==> src/rtl/vga_scan_scheduler.sv <==
// vga_scan_scheduler: VGA raster counters plus a single framebuffer port that is
// shared between display tile reads (active area) and buffered game-logic
// writes (drained only in blanking cycles, in acceptance order).

// Default 640x480@60 timing; these mirror the shared vga_params definitions and
// are only supplied here when no one else has defined them.
`ifndef HACTIVE
`define HACTIVE 640
`endif
`ifndef HFRONTPORCH
`define HFRONTPORCH 16
`endif
`ifndef HSYNCPULSE
`define HSYNCPULSE 96
`endif
`ifndef HBACKPORCH
`define HBACKPORCH 48
`endif
`ifndef VACTIVE
`define VACTIVE 480
`endif
`ifndef VFRONTPORCH
`define VFRONTPORCH 10
`endif
`ifndef VSYNCPULSE
`define VSYNCPULSE 2
`endif
`ifndef VBACKPORCH
`define VBACKPORCH 33
`endif

module vga_scan_scheduler #(
  parameter int DATA_W     = 4,
  parameter int FIFO_DEPTH = 4,
  parameter int H_ACTIVE   = `HACTIVE,
  parameter int H_FRONT    = `HFRONTPORCH,
  parameter int H_SYNC     = `HSYNCPULSE,
  parameter int H_BACK     = `HBACKPORCH,
  parameter int V_ACTIVE   = `VACTIVE,
  parameter int V_FRONT    = `VFRONTPORCH,
  parameter int V_SYNC     = `VSYNCPULSE,
  parameter int V_BACK     = `VBACKPORCH
) (
  input  logic              clk,
  input  logic              reset,
  input  logic              wr_valid,
  output logic              wr_ready,
  input  logic [10:0]       wr_addr,
  input  logic [DATA_W-1:0] wr_data,
  output logic [9:0]        row,
  output logic [9:0]        col,
  output logic              frame_tick,
  output logic [10:0]       fb_addr,
  output logic              fb_we,
  output logic [DATA_W-1:0] fb_wdata
);

  localparam int H_TOTAL = H_ACTIVE + H_FRONT + H_SYNC + H_BACK;
  localparam int V_TOTAL = V_ACTIVE + V_FRONT + V_SYNC + V_BACK;
  // Tiles are 16x16 pixels, so one tile row spans H_ACTIVE/16 entries (40 by default).
  localparam int TILES_W = H_ACTIVE / 16;
  localparam int PTR_W   = $clog2(FIFO_DEPTH);
  localparam int CNT_W   = $clog2(FIFO_DEPTH + 1);
  localparam int ENTRY_W = 11 + DATA_W;

  logic [9:0]         row_reg;
  logic [9:0]         col_reg;
  logic [PTR_W-1:0]   wr_ptr_reg;
  logic [PTR_W-1:0]   rd_ptr_reg;
  logic [CNT_W-1:0]   count_reg;
  logic [ENTRY_W-1:0] mem_reg [FIFO_DEPTH];

  logic               row_last;
  logic               col_last;
  logic               display_slot;
  logic               push;
  logic               pop;
  logic [10:0]        tile_addr;
  logic [ENTRY_W-1:0] head;

  assign row_last     = (row_reg == 10'(H_TOTAL - 1));
  assign col_last     = (col_reg == 10'(V_TOTAL - 1));
  assign display_slot = (row_reg < 10'(H_ACTIVE)) && (col_reg < 10'(V_ACTIVE));

  // Ready looks only at the registered occupancy, so a pop in this cycle never
  // opens room for a push on the same edge.
  assign wr_ready = (count_reg < CNT_W'(FIFO_DEPTH));
  assign push     = wr_valid & wr_ready;
  assign pop      = ~display_slot & (count_reg != '0);

  assign head      = mem_reg[rd_ptr_reg];
  assign tile_addr = 11'(col_reg[9:4]) * 11'(TILES_W) + 11'(row_reg[9:4]);

  assign row        = row_reg;
  assign col        = col_reg;
  assign frame_tick = (row_reg == '0) && (col_reg == 10'(V_ACTIVE));

  // Raster scan: row advances every cycle, col advances when row wraps.
  always_ff @(posedge clk or posedge reset) begin
    if (reset) begin
      row_reg <= '0;
      col_reg <= '0;
    end else if (row_last) begin
      row_reg <= '0;
      col_reg <= col_last ? '0 : col_reg + 10'd1;
    end else begin
      row_reg <= row_reg + 10'd1;
    end
  end

  // Write buffer storage; contents need no reset since occupancy gates every read.
  always_ff @(posedge clk) begin
    if (push) mem_reg[wr_ptr_reg] <= {wr_addr, wr_data};
  end

  // Buffer pointers and occupancy; reset drops every pending write.
  always_ff @(posedge clk or posedge reset) begin
    if (reset) begin
      wr_ptr_reg <= '0;
      rd_ptr_reg <= '0;
      count_reg  <= '0;
    end else begin
      if (push) wr_ptr_reg <= wr_ptr_reg + PTR_W'(1);
      if (pop)  rd_ptr_reg <= rd_ptr_reg + PTR_W'(1);
      if (push && !pop)      count_reg <= count_reg + CNT_W'(1);
      else if (pop && !push) count_reg <= count_reg - CNT_W'(1);
    end
  end

  // Port mux: display cycles read the current tile, free cycles drain the head or idle at 0.
  always_comb begin
    fb_we    = pop;
    fb_addr  = '0;
    fb_wdata = '0;
    if (display_slot) begin
      fb_addr = tile_addr;
    end else if (pop) begin
      fb_addr  = head[ENTRY_W-1:DATA_W];
      fb_wdata = head[DATA_W-1:0];
    end
  end

endmodule
==> config.mk <==
export PLATFORM = ihp-sg13g2
export DESIGN_NAME = vga_scan_scheduler
export DESIGN_NICKNAME = d
export VERILOG_FILES = /design/src/rtl/vga_scan_scheduler.sv
export SDC_FILE = /design/constraint.sdc
export NUM_CORES = 1
export LEC_CHECK = 0
export BUFFER_PORTS_ARGS = -buffer_cell sg13g2_buf_2
export CAP_MARGIN = 5
export CORE_MARGIN = 18
export CORE_UTILIZATION = 35
export CTS_CLUSTER_SIZE = 8
export DETAILED_ROUTE_END_ITERATION = 16
export PLACE_DENSITY = 0.57
export SYNTH_ARGS = -nofsm -noshare
export SYNTH_HDL_FRONTEND = slang
export SYNTH_SLANG_ARGS = --single-unit
==> constraint.sdc <==
create_clock -name clk -period 2.9 [get_ports clk]
set_clock_uncertainty 0.05 [all_clocks]
set_input_delay 0.145 -clock clk [delete_from_list [all_inputs] [get_ports clk]]
set_output_delay 0.145 -clock clk [all_outputs]
set_load 0.05 [all_outputs]
==> out/metrics.yaml, run 1 <==
drc_errors: 0
setup_viol: 0
vias_per_cell: 5.95
critPathBufInv: 4
synth_cell_types: 33
antenna_found_initial: 0
slew_headroom: 0.798
antenna_cells: 0
grt_pass1_wl_um: 25100
wire_per_inst_um: 27.6
ys_warn_count: 1
gr-total-overflow: 0
ios: 56
worst_pin_slew_ns: 0.507
final_nets: 587
p_leak_nw: 928
seqPwrFrac: 0.562
synth_commonest_cells: "dfrbpq_1, mux2_1, nand2_1, xnor2_1, o21ai_1"
grt_max_degree: 17
synth.most_common_cell: "dfrbpq_1"
dp.cells: 544
die_w_um: 193
worstPathArrival_ns: 2.08
drv_cap: 0
gp_congestion: 0.467
min-delay-path-class: "in2reg"
fin_cells: 576
synth_top_area_frac: 0.494
nFillCells: 1466
tns_ns: 0
startpoint_type: "flop"
crit_path_max_fanout: 8
period_minus_slack_ns: 2.28
post-route-util: 0.425
synth_top_cell_by_area: "dfrbpq_1"
crit_top_cell: "buf_1"
ys_ff_latch: 87
status: "finished, violations left"
cp_top_family: "buffers and inverters"
clkLatencyLatePin_ns: 0.29
required_ns: 2.71
crit_type: "reg2out"
vias: 3426
path_clk_slew_ns: 0.03
largest_reg_flops: 60
power.share.clock: 0.421
tap_cells: 0
synth_area_leaders: "dfrbpq_1, mux2_1, mux4_1"
grt_pass1_vias: 3708
coreArea_um2: 24300
cts-root-buf: "buf_8"
clock_sinks: 87
cpPeakStageDelay_ns: 0.26
powerDensity_nw_per_um2: 282
gr-usage-all-layers: 0.0598
rsz0062_at_grt: "no"
end_kind: "output port"
dpl_cell_area_um2: 9410
violations: "max-fanout violations"
cts_tree: "done"
drv_fanout: 1
final-hold-violation-count: 0
path_cells: "buf_1 -> buf_1 -> buf_1 -> a21oi_1 -> nor2_1 -> nor3_1 -> nor4_1 -> xnor2_1 -> o21ai_1 -> buf_2"
drv_slew: 0
ant_nets: 0
syn_inst: 431
total_power_mw: 2.90
avgSynthCellArea_um2: 20.0
dp_hpwl_um: 12100
firstDrtPassIters: 4
htreeDepth: 4
comb_power_share: 0.017
p_sw_frac: 0.144
p_sw_mw: 0.418
synth_ff_type: "dfrbpq_1"
slowest_stage: "nor4_1"
drt-initial-drc-count: 202
numPortBuffers: 55
syn-cell-area_um2: 8630
placementRows: 41
drt-total-wl_um: 15900
ys_seq_area_frac: 0.494
die_y_um: 193
ir_drop_v: 0.00327
start_util: 0.356
cts_buffers: 17
fmax_mhz: 439
clockBufferDepth: 2
fin_area_um2: 10300
period_share: 0.785
drive_gt1_frac: 0.130
fp.dieArea_um2: 37300
cts_setup_buffers: 0
syn2layout_area_growth_pct: 19.4
p_int_mw: 2.49
[logic make-up (layout without fill, tap and decap cells)]
group           after synthesis  in the layout  synth area share
compound gates               51             51            0.0580
xor+xnor                     33             33            0.0555
buf+inv                      52            138            0.0574
flops                        87             87             0.494
mux                          78             78             0.199
other cells                   1             60          0.000841
simple gates                129            129             0.136
[worst register-to-register path: stages (launching register included)]
cell and delay [ns]:
dfrbpq_1 0.21, nor2b_1 0.25, nor2b_1 0.20, nor2b_1 0.45
buf_1 0.33, mux2_1 0.22
[cell usage in the layout (no fill, tap or decap), types with 7 or more instances in the layout]
master,Yosys,layout
dfrbpq_1,87,87
buf_16,0,16
buf_2,3,55
xnor2_1,27,27
buf_1,21,37
nor2_1,18,18
mux4_1,15,15
nor2b_1,9,9
o21ai_1,23,23
a21oi_1,16,16
nand2_1,31,31
nand3_1,12,12
and2_1,8,8
mux2_1,63,63
inv_1,14,23
nor3_1,17,17
nor4_1,7,7
tiehi,1,60
nand4_1,7,7
[metrics by stage]
step                hold slack (ns)  setup WS [ns]
floorplan                     0.224           1.08
CTS                         0.00185          0.654
global route                0.00266          0.449
detailed placement            0.255          0.984
global placement              0.237           1.01
finish                       0.0170          0.624
[layout make-up]
cell class | count | area [µm²] | area share
Clock buffer | 17 | 749 | 0.0727
Multi-Input combinational cell | 291 | 3870 | 0.375
Sequential cell | 87 | 4260 | 0.414
Tie cell | 60 | 435 | 0.0423
Inverter | 14 | 76.2 | 0.00739
Clock inverter | 9 | 49.0 | 0.00475
Timing Repair Buffer | 98 | 865 | 0.0840
[power by group through the flow]
stage	registers, mW	logic (mW)	clock network, mW
2_1_floorplan	1.64	0.0272	0
3_3_place_gp	1.65	0.0435	0
3_5_place_dp	1.65	0.0446	0
4_1_cts	1.63	0.0500	1.24
5_1_grt	1.63	0.0568	1.29
6_report	1.63	0.0504	1.22
[layer usage]
layer   vias to the layer above  wire length [µm]  GRT usage
Metal5                        -                 0          0
Metal1                     1829                 -          -
Metal4                        0               625    0.00336
Metal2                     1531              8310      0.151
Metal3                       66              6950     0.0915
[what timing repair did]
item,4_1_cts,5_1_grt
hold buffers,6,0
resized for setup,0,0
endpoints found under the hold margin,12,0
[final timing paths]
check	depth (start not counted)	endpoint	start	slack (ns)
min in group asynchronous	2	row[6]$_DFF_PP0_	reset	0.16
max in group asynchronous	3	col[3]$_DFFE_PP0P_	reset	2.33
worst min register to register	1	mem_reg[1][13]$_DFFE_PP_	mem_reg[1][13]$_DFFE_PP_	0.27
worst min-delay path	2	mem_reg[0][12]$_DFFE_PP_	wr_addr[8]	0.02
worst max-delay path	10	fb_addr[9]	col[5]$_DFFE_PP0P_	0.62
worst max register to register	5	mem_reg[0][5]$_DFFE_PP_	count_reg[2]$_DFFE_PP0P_	1.09
No activity file was read; power rests on OpenSTA's default activity.
==> run 2: changes to the inputs <==
--- a/config.mk
+++ b/config.mk
@@ -5,13 +5,14 @@
 export SDC_FILE = /design/constraint.sdc
 export NUM_CORES = 1
 export LEC_CHECK = 0
+export ABC_AREA = 1
 export BUFFER_PORTS_ARGS = -buffer_cell sg13g2_buf_2
 export CAP_MARGIN = 5
 export CORE_MARGIN = 18
 export CORE_UTILIZATION = 35
 export CTS_CLUSTER_SIZE = 8
 export DETAILED_ROUTE_END_ITERATION = 16
-export PLACE_DENSITY = 0.57
+export PLACE_DENSITY = 0.59
 export SYNTH_ARGS = -nofsm -noshare
 export SYNTH_HDL_FRONTEND = slang
 export SYNTH_SLANG_ARGS = --single-unit
==> constraint.sdc (replaced) <==
create_clock -name clk -period 1.86 [get_ports clk]
set_clock_uncertainty 0.05 [all_clocks]
set_input_delay 0.093 -clock clk [delete_from_list [all_inputs] [get_ports clk]]
set_output_delay 0.093 -clock clk [all_outputs]
set_load 0.05 [all_outputs]
==> run 2 against run 1 <==
  * The run still ends with max-fanout violations unresolved
  * Cell count grew 19%
  * Global-route usage grew 0.29 points
  * Sequential cell count is the same
  * Total power grew 55%
  * Core utilization grew 2.8 points
  * Count of clock-buffer cells in the layout is the same
  * Setup slack lost 0.46 ns
  * Highest routed layer unchanged
  * Register-to-register slack lost 0.77 ns
  * Critical endpoint is now fb_addr[10]
  * Via count grew 9.4%
  * Sequential share of layout area grew 1.2 points
  * Critical path type unchanged
==> out/metrics.yaml, run 2 <==
status: "finished, violations left"
violations: "max-fanout violations"
p_sw_frac: 0.141
r2r_slack_ns: 0.32
placementRows: 39
gr-max-usage-layer: "Metal2"
clock_sinks: 87
firstDrtPassIters: 4
place_ws_ns: 0.321
vias_per_cell: 5.45
required_ns: 1.72
setup_viol: 0
coreArea_um2: 22100
r2r_end: "count_reg[1]$_DFFE_PP0P_"
clockBufferDepth: 2
ant_nets: 0
fin_cells: 688
crit_path_max_fanout: 8
cts_tree: "done"
period_minus_slack_ns: 1.70
p_int_mw: 3.85
drive_gt1_frac: 0.150
r2r_start: "col[9]$_DFFE_PP0P_"
syn-cell-area_um2: 7940
ir_drop_v: 0.00753
hold_end: "mem_reg[0][9]$_DFFE_PP_"
end_kind: "output port"
use_metal3: 0.103
grt_max_degree: 17
die_y_um: 187
seqPwrFrac: 0.562
synth_ff_type: "dfrbpq_1"
powerDensity_nw_per_um2: 448
syn2layout_area_growth_pct: 26.2
fp.dieArea_um2: 34800
final-hold-violation-count: 0
period_share: 0.913
crit_top_cell: "nand2_1"
drc_errors: 0
synth_top_area_frac: 0.537
ys_ff_latch: 87
vias: 3748
use_metal2: 0.153
setup_slack_ns: 0.162
p_leak_nw: 806
largest_reg_flops: 60
worst_pin_slew_ns: 0.369
grt_pass1_vias: 3970
drt-initial-drc-count: 199
synth.most_common_cell: "nand2_1"
mostFrequentLayoutCell: "nand2_1"
startpoint_type: "flop"
dp.cells: 645
fmax_mhz: 589
reg2reg_depth: 11
cts_buffers: 17
tap_cells: 0
comb_power_share: 0.016
drv_slew: 0
start_util: 0.359
final_cell_mix: "nand2_1, dfrbpq_1, inv_1, o21ai_1, tiehi"
crit_type: "reg2out"
p_sw_mw: 0.635
drt-total-wl_um: 15600
synth_area_leaders: "dfrbpq_1, o21ai_1, nand2_1"
synth_top_cell_by_area: "dfrbpq_1"
antenna_found_initial: 0
path_cells: "buf_2 -> nand2_1 -> xnor2_1 -> nor2_2 -> nor2b_2 -> xnor2_1 -> nand2_1 -> nand2_1 -> nand2_1 -> nand2b_1 -> buf_2"
die_w_um: 187
slew_headroom: 0.853
gp_congestion: 0.479
power.share.clock: 0.422
total_power_mw: 4.49
grt_pass1_wl_um: 24900
antenna_cells: 0
cts-root-buf: "buf_8"
ios: 56
numPortBuffers: 55
path_clk_slew_ns: 0.03
slowest_stage: "dfrbpq_1"
ys_warn_count: 1
hold_depth: 3
synth_commonest_cells: "nand2_1, dfrbpq_1, o21ai_1, inv_1, a22oi_1"
dp_hpwl_um: 12200
clkLatencyLatePin_ns: 0.30
min-delay-path-class: "in2reg"
syn_inst: 522
cpPeakStageDelay_ns: 0.18
avgSynthCellArea_um2: 15.2
gr-total-overflow: 0
synth_cell_types: 29
final_nets: 699
ys_seq_area_frac: 0.537
worstPathArrival_ns: 1.55
drv_cap: 0
drv_fanout: 1
gr-usage-all-layers: 0.0627
wire_per_inst_um: 22.7
htreeDepth: 4
metal4_usage: 0
hold_start: "wr_addr[5]"
run 2: final cells by class:
type | instances | area, µm²
clock buffer | 17 | 749
clock inverter | 9 | 49.0
fill | 1366 | 12100
inverter | 77 | 426
multi-input combinational | 332 | 3070
sequential | 87 | 4270
tie | 60 | 435
timing repair buffer | 106 | 1030
run 2: timing repair:
item | 4_1_cts | 5_1_grt
hold buffers | 14 | 0
gates resized for setup | 0 | 16
endpoints found under the setup margin | 0 | 12
setup buffers | 0 | 3
hold endpoints to repair | 51 | 0
run 2: worst max-delay path by stage:
stage	to	slack [ns]	start
6_report	fb_addr[10]	0.16	col[8]$_DFFE_PP0P_
5_1_grt	fb_addr[10]	-0.02	col[8]$_DFFE_PP0P_
3_3_place_gp	count_reg[2]$_DFFE_PP0P_	0.38	col[9]$_DFFE_PP0P_
3_5_place_dp	count_reg[1]$_DFFE_PP0P_	0.32	col[9]$_DFFE_PP0P_
2_1_floorplan	fb_addr[9]	0.18	col[6]$_DFFE_PP0P_
4_1_cts	fb_addr[9]	0.04	col[8]$_DFFE_PP0P_
run 2: through the flow:
stage	instance area (µm²)	setup TNS, ns	util	hold WS (ns)
2_1_floorplan	8370	0	-	0.195
3_3_place_gp	8920	0	0.403	0.228
3_5_place_dp	8920	0	0.403	0.231
4_1_cts	9950	0	0.449	0.00911
5_1_grt	10000	-0.0217	0.453	0.0269
6_report	10000	0	0.453	0.0117
run 2: cells by family after synthesis:
kind of cell           Yosys count  synth area share
AND/OR/NAND/NOR                175             0.182
AO/OA/AOI/OAI                  137             0.165
buffers and inverters          102            0.0784
flip-flops                      87             0.537
XOR/XNOR                        20            0.0366
other                            1          0.000914
run 2: power by group through the flow:
stage	logic (mW)	registers (mW)	clock network, mW
4_1_cts	0.0714	2.52	1.93
2_1_floorplan	0.0318	2.54	0
5_1_grt	0.0822	2.52	2.00
6_report	0.0729	2.52	1.89
3_5_place_dp	0.0537	2.54	0
3_3_place_gp	0.0529	2.54	0
run 2: metal layers:
| metal | share of wire | wire length, µm | up-vias |
|---|---|---|---|
| Metal3 | 0.45 | 7040 | 39 |
| Metal5 | 0 | 0 | - |
| Metal1 | - | - | 2043 |
| Metal4 | 0.014 | 225 | 0 |
| Metal2 | 0.53 | 8350 | 1666 |
run 2: worst max-delay path: cells and delay by family, from the launching register on:
family                 cells  cell delay, ns
XOR/XNOR                   2            0.27
buffers and inverters      2            0.28
flip-flops                 1            0.18
AND/OR/NAND/NOR            7            0.52
